`config.mk`:
```
export PLATFORM = asap7
export DESIGN_NAME = core_fetch_decode
export DESIGN_NICKNAME = d
export VERILOG_FILES = /design/src/rtl/core_isa_pkg.sv /design/src/rtl/core_fetch_decode.sv
export SDC_FILE = /design/constraint.sdc
export NUM_CORES = 1
export LEC_CHECK = 0
export BUFFER_PORTS_ARGS = -buffer_cell BUFx2_ASAP7_75t_R
export CAP_MARGIN = 20
export CORE_MARGIN = 1
export CORE_UTILIZATION = 33
export CORNER = TC
export CTS_BUF_LIST = BUFx4_ASAP7_75t_R
export DETAILED_ROUTE_END_ITERATION = 8
export GPL_ROUTABILITY_DRIVEN = 0
export PLACE_DENSITY_LB_ADDON = 0.1
export SETUP_SLACK_MARGIN = 40.0
export SLEW_MARGIN = 20
export SYNTH_ARGS = -nofsm -noshare
export SYNTH_HDL_FRONTEND = slang
export SYNTH_SLANG_ARGS = --single-unit
```
`constraint.sdc`:
```
# times in ps, capacitances in fF
create_clock -name clock -period 290 [get_ports clock]
set_input_delay 14.5 -clock clock [delete_from_list [all_inputs] [get_ports clock]]
set_output_delay 14.5 -clock clock [all_outputs]
set_load 0.5 [all_outputs]
```
`src/rtl/core_isa_pkg.sv`:
```
// Shared ISA definitions for the per-core fetch/decode stages: word layout,
// opcode constants and instruction-length decoding.
package core_isa_pkg;

    localparam int unsigned MASK_LSB = 12;
    localparam int unsigned OPCODE_W = 12;

    typedef logic [OPCODE_W-1:0] opcode_t;

    localparam opcode_t OP_NOP   = 12'd0;
    localparam opcode_t OP_LOADA = 12'd3;
    localparam opcode_t OP_LOADB = 12'd5;
    localparam opcode_t OP_STORE = 12'd7;
    localparam opcode_t OP_JUMPZ = 12'd9;
    localparam opcode_t OP_JUMPN = 12'd13;
    localparam opcode_t OP_ENDOP = 12'd48;

    function automatic logic is_two_word(input opcode_t op);
        return (op == OP_LOADA) || (op == OP_LOADB) ||
               (op == OP_JUMPZ) || (op == OP_JUMPN);
    endfunction

    function automatic logic is_jump(input opcode_t op);
        return (op == OP_JUMPZ) || (op == OP_JUMPN);
    endfunction

endpackage

```
`src/rtl/core_fetch_decode.sv`:
```
// Per-core fetch/decode: walks the PC over the shared instruction memory, keeps
// instructions enabled for this core, assembles operands and issues them.
module core_fetch_decode
    import core_isa_pkg::*;
#(
    parameter int unsigned CORE_ID    = 0,
    parameter logic [15:0] START_ADDR = 16'd0
) (
    input  logic        clock,
    input  logic        reset,
    output logic [15:0] mem_addr,
    input  logic [15:0] mem_instr,
    output logic        dec_valid,
    input  logic        dec_ready,
    output logic [11:0] dec_opcode,
    output logic [15:0] dec_operand,
    output logic        dec_two_word,
    input  logic        jump_taken,
    output logic        halted
);

    localparam logic [3:0] EN_BIT = 4'(MASK_LSB + CORE_ID);

    typedef enum logic [2:0] {
        S_FETCH,
        S_INSTR,
        S_OPFETCH,
        S_OPND,
        S_ISSUE,
        S_HALT
    } state_t;

    state_t      state_q, state_d;
    logic [15:0] pc_q, pc_d;
    opcode_t     opcode_q;
    logic [15:0] operand_q;
    logic        two_word_q;
    logic        local_q;
    logic        ir_ld;
    logic        opnd_ld;
    logic        instr_local;
    opcode_t     instr_op;

    assign instr_op    = mem_instr[OPCODE_W-1:0];
    assign instr_local = mem_instr[EN_BIT];

    always_ff @(posedge clock) begin
        if (reset) begin
            state_q <= S_FETCH;
            pc_q    <= START_ADDR;
        end else begin
            state_q <= state_d;
            pc_q    <= pc_d;
        end
    end

    // Operand length is taken from the opcode regardless of the mask, so a
    // foreign two-word instruction still consumes its operand slot.
    always_comb begin
        state_d   = state_q;
        pc_d      = pc_q;
        ir_ld     = 1'b0;
        opnd_ld   = 1'b0;
        dec_valid = 1'b0;
        halted    = 1'b0;
        case (state_q)
            S_FETCH: state_d = S_INSTR;
            S_INSTR: begin
                ir_ld = 1'b1;
                pc_d  = pc_q + 16'd1;
                if (is_two_word(instr_op))    state_d = S_OPFETCH;
                else if (!instr_local)        state_d = S_FETCH;
                else if (instr_op == OP_ENDOP) state_d = S_HALT;
                else                          state_d = S_ISSUE;
            end
            S_OPFETCH: state_d = S_OPND;
            S_OPND: begin
                opnd_ld = 1'b1;
                pc_d    = pc_q + 16'd1;
                state_d = local_q ? S_ISSUE : S_FETCH;
            end
            S_ISSUE: begin
                dec_valid = 1'b1;
                if (dec_ready) begin
                    if (is_jump(opcode_q) && jump_taken) pc_d = operand_q;
                    state_d = S_FETCH;
                end
            end
            S_HALT:  halted = 1'b1;
            default: state_d = S_FETCH;
        endcase
    end

    always_ff @(posedge clock) begin
        if (reset) begin
            opcode_q   <= '0;
            operand_q  <= '0;
            two_word_q <= 1'b0;
            local_q    <= 1'b0;
        end else begin
            if (ir_ld) begin
                opcode_q   <= instr_op;
                local_q    <= instr_local;
                two_word_q <= is_two_word(instr_op);
                operand_q  <= '0;
            end
            if (opnd_ld) operand_q <= mem_instr;
        end
    end

    assign mem_addr     = pc_q;
    assign dec_opcode   = opcode_q;
    assign dec_operand  = operand_q;
    assign dec_two_word = two_word_q;

endmodule

```
==> flow_summary_export.csv, run 1 <==
group,metric,value,unit
cts,cts-htree-levels,2,
timing,tns,0,ps
timing,rsz0062_at_grt,"yes",
logic_synthesis,synth_area_per_cell,0.120,µm²
critical_path,crit_path_cell_trace,"OR5x1, OR3x1, BUFx6f, BUFx6f, OR4x1, OA21x2, AOI21x1",
placement,dpl.hpwl,714,µm
logic_synthesis,synth_cells,319,
timing,finalCritPeriodShare,92.7,%
timing,clock_skew,3.27,ps
critical_path,end_kind,"flip-flop",
cts,cts_root_buf,"BUFx4",
critical_path,worst_setup_path_start_kind,"flip-flop",
cts,numCtsBuffers,5,
timing,period_minus_slack,269,ps
min_path,min_path_type,"in -> reg",
global_routing,grt_pass1_vias,3070,
critical_path,path_class,"reg -> reg",
finish,drive_above_1_share,50.7,%
logic_synthesis,yosys_warnings,1,
critical_path,cp.arrival,316,ps
critical_path,critical_path_required,337,ps
global_routing,grtUsageTotal,7.17,%
global_routing,grt_max_degree,29,
route,drt-initial-drc-count,39,
global_routing,grt-ovfl-total,0,
power_and_ir_drop,p_leak,51.4,nW
global_routing,grt_pass1_wl,1500,µm
floorplan,die-area,163,µm²
finish,fillers,658,
placement,placed_cell_area,46.1,µm²
logic_synthesis,synthesis.nets,339,
logic_synthesis,ys_ff_latch,49,
cts,clock_latency,58,ps
cts,cts.sinks,49,
finish,areaGrowthSynthToFinish,30.7,%
logic_synthesis,yosysSeqAreaShare,37.4,%
finish,layout.nets,451,
critical_path,critical-path-max-stage-delay,58,ps
finish,multiInputGateArea,20.4,µm²
timing,relSlewSlack,74.1,%
logic_synthesis,synth.distinct_cells,28,
floorplan,core-area,113,µm²
finish,seqCellArea,14.3,µm²
critical_path,r2r_setup_slack,21,ps
timing,worst_pin_slew,82.8,ps
logic_synthesis,netlist_area,38.2,µm²
power_and_ir_drop,powerDensity,8230,nW/µm²
floorplan,die_h,12.8,µm
route,viasPerCell,6.27,
timing,fmax,3.72,GHz
finish,antennaDiodeCount,0,
cts,clockBufferDepth,2,
timing,slew_violations,0,
floorplan,start_util,34.0,%
critical_path,cpMostUsedCell,"BUFx6f",
finish,finalInstanceArea,50.0,µm²
placement,io_buffers,66,
power_and_ir_drop,ir_drop,3.31,mV
cts,cts_tree,"done",
floorplan,io_pins,67,
cts,cts.clk_slew.worst_paths,27,ps
timing,hold_violations,0,
floorplan,rows,39,
route,vias,3185,
route,route.detailed.drc,0,
floorplan,die_x,12.8,µm
status,run_status,"finished clean",
critical_path,slowest_stage,"DFFHQNx1",
route,drt_pass1_iterations,2,
route,routed_wirelength,975,µm
job,cap_violations,0,
route,post_drt_wl_per_cell,1.92,µm
timing,setup_violations,0,
critical_path,cp_max_fo,4,
route,ant_nets,0,
[kinds of logic after synthesis]
logic type | synth area share [%]
compound gates | 22.5
xor+xnor | 1.68
buf+inv | 10.5
flops | 37.4
simple gates | 27.9
[metal layers]
metal | global-route usage [%] | wire (µm) | up-vias
M5 | 1.88 | 28 | 0
M2 | 16.4 | 419 | 1703
M3 | 14.2 | 463 | 139
M4 | 2.50 | 64 | 39
M1 | - | - | 1304
M6 | 0 | 0 | 0
M7 | 0 | 0 | -
[metrics by stage]
| stage | hold WS, ps | cells | power, W | util (%) | setup WS (ps) |
|---|---|---|---|---|---|
| global placement | 50.8 | 470 | 0.000318 | 41.0 | 16.0 |
| floorplan | 31.7 | 319 | 0.000289 | - | 11.4 |
| finish | 2.75 | 508 | 0.000412 | 44.4 | 21.3 |
| global route | 1.98 | 508 | 0.000426 | 44.4 | 12.7 |
| CTS | 2.55 | 504 | 0.000413 | 43.6 | 19.2 |
| detailed placement | 50.1 | 470 | 0.000318 | 41.0 | 11.3 |
[cell usage in the layout (no fill, tap or decap), drive strengths merged]
master	Yosys	routed
BUF	21	131
INV	54	55
DFFHQN	49	49
OA21	29	29
AND3	25	25
AND2	24	24
OA211	17	17
NAND2	17	17
OR3	15	15
AND4	10	10
AO21	9	9
AOI21	9	9
OR4	6	6
OAI21	6	6
AO32	5	5
NOR2	5	5
XNOR2	4	4
OR5	3	3
AND5	3	3
OR2	2	2
NAND3	2	2
AOI211	1	1
AO221	1	1
NOR3	1	1
OA31	1	1
[where the power goes]
| part | switching [W] | leakage, nW | internal, W |
|---|---|---|---|
| registers | 0.00000707 | 10.8 | 0.000213 |
| clock network | 0.0000619 | 0.648 | 0.0000325 |
| logic | 0.0000499 | 39.9 | 0.0000476 |
| total | 0.000119 | 51.4 | 0.000293 |
[cells in the mapped netlist, drive strengths merged]
| master | n | share of area [%] |
|---|---|---|
| AOI211 | 1 | 0.46 |
| DFFHQN | 49 | 37 |
| BUF | 21 | 4.3 |
| AND5 | 3 | 1.4 |
| OA21 | 29 | 7.7 |
| AO21 | 9 | 2.1 |
| OA31 | 1 | 0.57 |
| OR4 | 6 | 1.6 |
| INV | 54 | 6.2 |
| AO32 | 5 | 1.5 |
| AND3 | 25 | 5.7 |
| NOR3 | 1 | 0.42 |
| AND4 | 10 | 2.7 |
| AND2 | 24 | 5.5 |
| XNOR2 | 4 | 1.7 |
| OR5 | 3 | 0.91 |
| OR3 | 15 | 3.4 |
| NAND2 | 17 | 3.9 |
| AO221 | 1 | 0.38 |
| OR2 | 2 | 0.46 |
| OAI21 | 6 | 1.8 |
| AOI21 | 9 | 2.7 |
| NAND3 | 2 | 0.84 |
| NOR2 | 5 | 1.1 |
| OA211 | 17 | 5.2 |
[sequential cells by signal, summed over array words and instances, names as in the netlist]
signal        count
dec_operand      16
mem_addr         16
dec_opcode       12
state_q           3
dec_two_word      1
local_q           1
[layout make-up]
class                   instances  area share (%)
inverters                      54            4.78
repair buffers                126            20.2
multi-input cells             195            40.8
flip-flops and latches         49            28.6
clock buffers                   5            1.02
well taps                      78            4.55
clock inverters                 1           0.117
[path summary, 6_finish.rpt]
| kind | from | endpoint | cells after the start |
|---|---|---|---|
| worst max-delay path | mem_addr[0]$_SDFFE_PP0P_ | mem_addr[12]$_SDFFE_PP0P_ | 7 |
| worst min-delay path | reset | mem_addr[11]$_SDFFE_PP0P_ | 3 |
| worst max register to register | mem_addr[0]$_SDFFE_PP0P_ | mem_addr[12]$_SDFFE_PP0P_ | 7 |
| worst min register to register | dec_operand[0]$_SDFFE_PP0P_ | mem_addr[0]$_SDFFE_PP0P_ | 2 |
[worst max-delay path: cells and delay by family (launching register included)]
family,cells,cell delay (ps)
DFF,1,58
and+or+nand+nor,3,129
buffers and inverters,2,40
AOI/OAI and AO/OA,2,31
[repair_timing]
action / CTS / global route
pin swaps: 7 / 7
hold endpoints to repair: 36 / 0
setup buffers: 9 / 3
cloned: 0 / 1
setup endpoints to repair: 22 / 13
hold buffers: 19 / 0
resized for setup: 5 / 10
No activity file was read; power rests on OpenSTA's default activity.
==> run 2, diff against run 1 <==
--- a/config.mk
+++ b/config.mk
@@ -5,13 +5,13 @@
 export SDC_FILE = /design/constraint.sdc
 export NUM_CORES = 1
 export LEC_CHECK = 0
-export BUFFER_PORTS_ARGS = -buffer_cell BUFx2_ASAP7_75t_R
 export CAP_MARGIN = 20
 export CORE_MARGIN = 1
 export CORE_UTILIZATION = 33
 export CORNER = TC
 export CTS_BUF_LIST = BUFx4_ASAP7_75t_R
 export DETAILED_ROUTE_END_ITERATION = 8
+export DONT_BUFFER_PORTS = 1
 export GPL_ROUTABILITY_DRIVEN = 0
 export PLACE_DENSITY_LB_ADDON = 0.1
 export SETUP_SLACK_MARGIN = 40.0
==> run 2 against run 1 <==
Register-to-register slack hardly changed. Worst hold slack worse by 1.3 ps. Design area down 5.4%. Count of clock-buffer cells in the layout stayed put. Core utilization decreased by 2.4 points. Via count fell by 2.5%. Highest routed layer unchanged. Clock power rose by 11%. Sequential share of layout area rose by 1.6 points. Global-route usage increased by 0.22 points. Combinational power is 6.5% lower. Critical path depth down 1.
==> flow_summary_export.csv, run 2 (same netlist as run 1, synthesis figures left out) <==
group,metric,value,unit
finish,finalInstanceArea,47.3,µm²
route,vias,3104,
placement,placed_cell_area,41.0,µm²
floorplan,core-area,113,µm²
floorplan,die_x,12.8,µm
cts,cts_root_buf,"BUFx4",
job,cap_violations,0,
critical_path,critical_path_required,348,ps
timing,finalCritPeriodShare,92.3,%
floorplan,start_util,34.0,%
critical_path,end_kind,"flip-flop",
timing,period_minus_slack,268,ps
critical_path,cp_max_fo,3,
critical_path,r2r_cells,6,
global_routing,grt-ovfl-total,0,
power_and_ir_drop,p_leak,46.9,nW
critical_path,path_class,"reg -> reg",
finish,drive_above_1_share,45.9,%
timing,hold_violations,0,
cts,clockBufferDepth,2,
finish,antennaDiodeCount,0,
critical_path,r2r_setup_slack,22,ps
timing,worst_pin_slew,64.6,ps
cts,cts.sinks,49,
timing,slew_violations,0,
floorplan,die_h,12.8,µm
finish,layout.nets,411,
critical_path,cp.arrival,326,ps
min_path,min_path_type,"in -> reg",
route,drt-initial-drc-count,52,
route,post_drt_wl_per_cell,2.15,µm
finish,final_cell_mix,"52 x INVx1, 49 x DFFHQNx1, 49 x BUFx2",
cts,cts.clk_slew.worst_paths,29,ps
timing,fmax,3.73,GHz
timing,setup_violations,0,
cts,cts_tree,"done",
cts,clock_latency,61,ps
global_routing,grt_max_degree,29,
critical_path,worst_setup_path_start_kind,"flip-flop",
floorplan,die-area,163,µm²
power_and_ir_drop,ir_drop,3.93,mV
placement,dpl.hpwl,704,µm
route,routed_wirelength,1010,µm
cts,cts-htree-levels,2,
finish,areaGrowthSynthToFinish,23.7,%
route,route.detailed.drc,0,
power_and_ir_drop,powerDensity,8790,nW/µm²
floorplan,io_pins,67,
global_routing,grt_pass1_wl,1500,µm
finish,final_common_cell,"INVx1",
cts,numCtsBuffers,5,
timing,relSlewSlack,79.8,%
timing,rsz0062_at_grt,"yes",
route,drt_pass1_iterations,4,
status,run_status,"finished clean",
timing,tns,0,ps
global_routing,grtUsageTotal,7.39,%
placement,io_buffers,0,
route,ant_nets,0,
min_path,min_delay_path_depth,3,
timing,clock_skew,4.66,ps
route,viasPerCell,6.60,
floorplan,rows,39,
global_routing,grt_pass1_vias,2894,
[run 2: power by group]
group	switching [W]	internal, W
sequential	0.00000696	0.000213
clock	0.0000696	0.0000355
combinational	0.0000477	0.0000435
total	0.000124	0.000292
[run 2: stage by stage]
step                      hold WS (ps)  util (%)  worst slack [ps]  power, W  cells
after floorplan                   31.7         -              11.4  0.000289    319
after global placement            10.6      36.4              9.63  0.000300    399
after detailed placement          10.6      36.4              6.67  0.000300    399
after CTS                       0.0667      41.0              23.9  0.000413    460
after global routing             0.715      42.0              16.8  0.000429    470
final                             1.42      42.0              22.2  0.000416    470
[run 2: what timing repair did]
item | 4_1_cts | 5_1_grt
setup buffers | 10 | 3
endpoints found under the setup margin | 29 | 30
hold endpoints to repair | 41 | 8
pin swaps | 17 | 10
cloned | 1 | 0
gates resized for setup | 11 | 11
hold buffers | 42 | 7
[run 2: final timing paths]
| path | endpoint | startpoint |
|---|---|---|
| hold / removal | mem_addr[9]$_SDFFE_PP0P_ | reset |
| hold reg to reg | mem_addr[0]$_SDFFE_PP0P_ | dec_operand[0]$_SDFFE_PP0P_ |
| setup / recovery | mem_addr[15]$_SDFFE_PP0P_ | mem_addr[4]$_SDFFE_PP0P_ |
| setup reg to reg | mem_addr[15]$_SDFFE_PP0P_ | mem_addr[4]$_SDFFE_PP0P_ |
[run 2: final cells by class]
class	instances	area, µm²
clock buffers	5	0.510
clock inverters	3	0.219
well taps	78	2.27
fillers	616	65.3
flip-flops and latches	49	14.3
inverters	54	2.39
repair buffers	86	7.36
multi-input cells	195	20.3
[run 2: worst max-delay path, stage by stage (launching register included)]
cell and delay (ps):
DFFHQNx1 57, OR5x1 54, OR3x2 45, BUFx6f 22, OR5x1 46, AND3x1 20
OA31x2 23
[run 2: layer usage]
layer	vias to the layer above	wire length, µm	GRT usage, %
M1	1227	-	-
M2	1679	428	16.8
M3	155	471	14.5
M4	43	74	2.74
M5	0	37	2.11
M6	0	0	0
M7	-	0	0
==> run 3, diff against run 2 <==
--- a/config.mk
+++ b/config.mk
@@ -6,6 +6,7 @@
 export NUM_CORES = 1
 export LEC_CHECK = 0
 export CAP_MARGIN = 20
+export CORE_ASPECT_RATIO = 1.5
 export CORE_MARGIN = 1
 export CORE_UTILIZATION = 33
 export CORNER = TC
==> run 3 against run 2 <==
Critical endpoint is now mem_addr[12]$_SDFFE_PP0P_. Critical path type unchanged. Final cell count up 5.3%. Largest cell class unchanged. Critical path depth stayed put. Core utilization up 0.39 points. The flow now finishes with violations (hold timing).
==> flow_summary_export.csv, run 3 (same netlist as run 1, synthesis figures left out) <==
group,metric,value,unit
critical_path,r2r_cells,6,
global_routing,grt_pass1_vias,2924,
cts,cts_hold_buf,50,
status,run_status,"finished with violations",
power_and_ir_drop,p_total,0.000433,W
cts,clock_latency,58,ps
global_routing,grt_max_degree,31,
cts,cts_tree,"done",
job,cap_violations,0,
floorplan,io_pins,67,
timing,worst_pin_slew,88.2,ps
status,violations,"hold timing",
timing,hold_violations,7,
route,vias,3067,
power_and_ir_drop,powerDensity,9000,nW/µm²
finish,final_cell_mix,"51 x BUFx2, 50 x INVx1, 49 x DFFHQNx1",
route,route.detailed.drc,0,
timing,hold_ws,-51.8,ps
floorplan,die_x,10.8,µm
power_and_ir_drop,ir_drop,2.89,mV
critical_path,critical_path_required,337,ps
finish,layout.nets,418,
finish,drive_above_1_share,47.1,%
cts,cts.sinks,49,
timing,layout_setup_ws,27.0,ps
critical_path,path_class,"reg -> reg",
floorplan,rows,48,
placement,io_buffers,0,
route,post_drt_wl_per_cell,2.03,µm
finish,final_common_cell,"BUFx2",
critical_path,crit_path_cell_trace,"OR5x1, OR3x2, BUFx4f, OR4x1, OA21x2, AOI21x1",
critical_path,cp.arrival,310,ps
timing,period_minus_slack,263,ps
route,drt_pass1_iterations,4,
critical_path,cp_max_fo,6,
power_and_ir_drop,p_leak,46.8,nW
route,viasPerCell,6.20,
critical_path,crit_family,"simple AND/OR/NAND/NOR gates",
cts,cts.clk_slew.worst_paths,27,ps
floorplan,core-area,113,µm²
critical_path,end_kind,"flip-flop",
floorplan,start_util,33.7,%
finish,antennaDiodeCount,0,
global_routing,grt_pass1_wl,1500,µm
timing,clock_skew,2.97,ps
cts,numCtsBuffers,5,
placement,dpl_worst_slack,17.8,ps
floorplan,die-area,164,µm²
cts,cts-htree-levels,2,
timing,rsz0062_at_grt,"yes",
cts,cts_root_buf,"BUFx4",
floorplan,die_h,15.2,µm
critical_path,critPathBufInv,1,
global_routing,grtUsageTotal,7.47,%
route,drt-initial-drc-count,42,
finish,areaGrowthSynthToFinish,25.7,%
global_routing,grt-ovfl-total,0,
timing,fmax,3.80,GHz
min_path,min_delay_path_depth,1,
timing,slew_violations,0,
timing,tns,0,ps
critical_path,slowest_stage,"DFFHQNx1",
placement,dpl.hpwl,737,µm
critical_path,cp_num_cells,6,
cts,clockBufferDepth,2,
min_path,min_path_type,"in -> reg",
route,routed_wirelength,1000,µm
timing,finalCritPeriodShare,90.7,%
critical_path,worst_setup_path_start_kind,"flip-flop",
timing,setup_violations,0,
timing,relSlewSlack,72.4,%
critical_path,critical-path-max-stage-delay,56,ps
route,ant_nets,0,
## run 3: final timing paths
kind | from | slack, ps | endpoint
setup reg to reg | mem_addr[4]$_SDFFE_PP0P_ | 27 | mem_addr[12]$_SDFFE_PP0P_
setup / recovery | mem_addr[4]$_SDFFE_PP0P_ | 27 | mem_addr[12]$_SDFFE_PP0P_
hold reg to reg | dec_operand[0]$_SDFFE_PP0P_ | 66 | mem_addr[0]$_SDFFE_PP0P_
hold / removal | reset | -52 | mem_addr[9]$_SDFFE_PP0P_
## run 3: per-layer routing
metal / global-route usage [%] / vias to the layer above / routed length, µm
M7: 0 / - / 0
M6: 0 / 0 / 0
M5: 1.97 / 0 / 36
M4: 3.25 / 39 / 92
M3: 16.5 / 165 / 521
M2: 14.2 / 1622 / 352
M1: - / 1241 / -
## run 3: power breakdown
group / internal [W] / leakage, nW / total, W / switching [W]
logic: 0.0000512 / 35.1 / 0.0000996 / 0.0000484
clock network: 0.0000496 / 0.955 / 0.000113 / 0.0000633
registers: 0.000213 / 10.8 / 0.000220 / 0.00000729
total: 0.000314 / 46.8 / 0.000433 / 0.000119
## run 3: cell type report
cell class                 count  area (µm²)
clock buffer                   8       0.816
fill                         632        65.3
timing repair buffer          93        7.63
multi-input combinational    195        20.1
inverter                      54        2.42
tap                           96        2.80
sequential                    49        14.3
## run 3: what timing repair did
| item | 4_1_cts | 5_1_grt |
|---|---|---|
| setup buffers | 6 | 8 |
| pin swaps | 2 | 4 |
| setup endpoints to repair | 23 | 27 |
| resized for setup | 6 | 8 |
| hold endpoints to repair | 39 | 7 |
| gates cloned | 0 | 1 |
## run 3: stage by stage
| step | util [%] | hold slack, ps | cells | instance area [µm²] |
|---|---|---|---|---|
| 2_1_floorplan | - | 31.7 | 319 | 38.3 |
| 3_3_place_gp | 37.0 | 13.1 | 422 | 41.9 |
| 3_5_place_dp | 37.0 | 13.3 | 422 | 41.9 |
| 4_1_cts | 41.5 | -54.5 | 486 | 47.1 |
| 5_1_grt | 42.4 | -56.1 | 495 | 48.1 |
| 6_report | 42.4 | -51.8 | 495 | 48.1 |
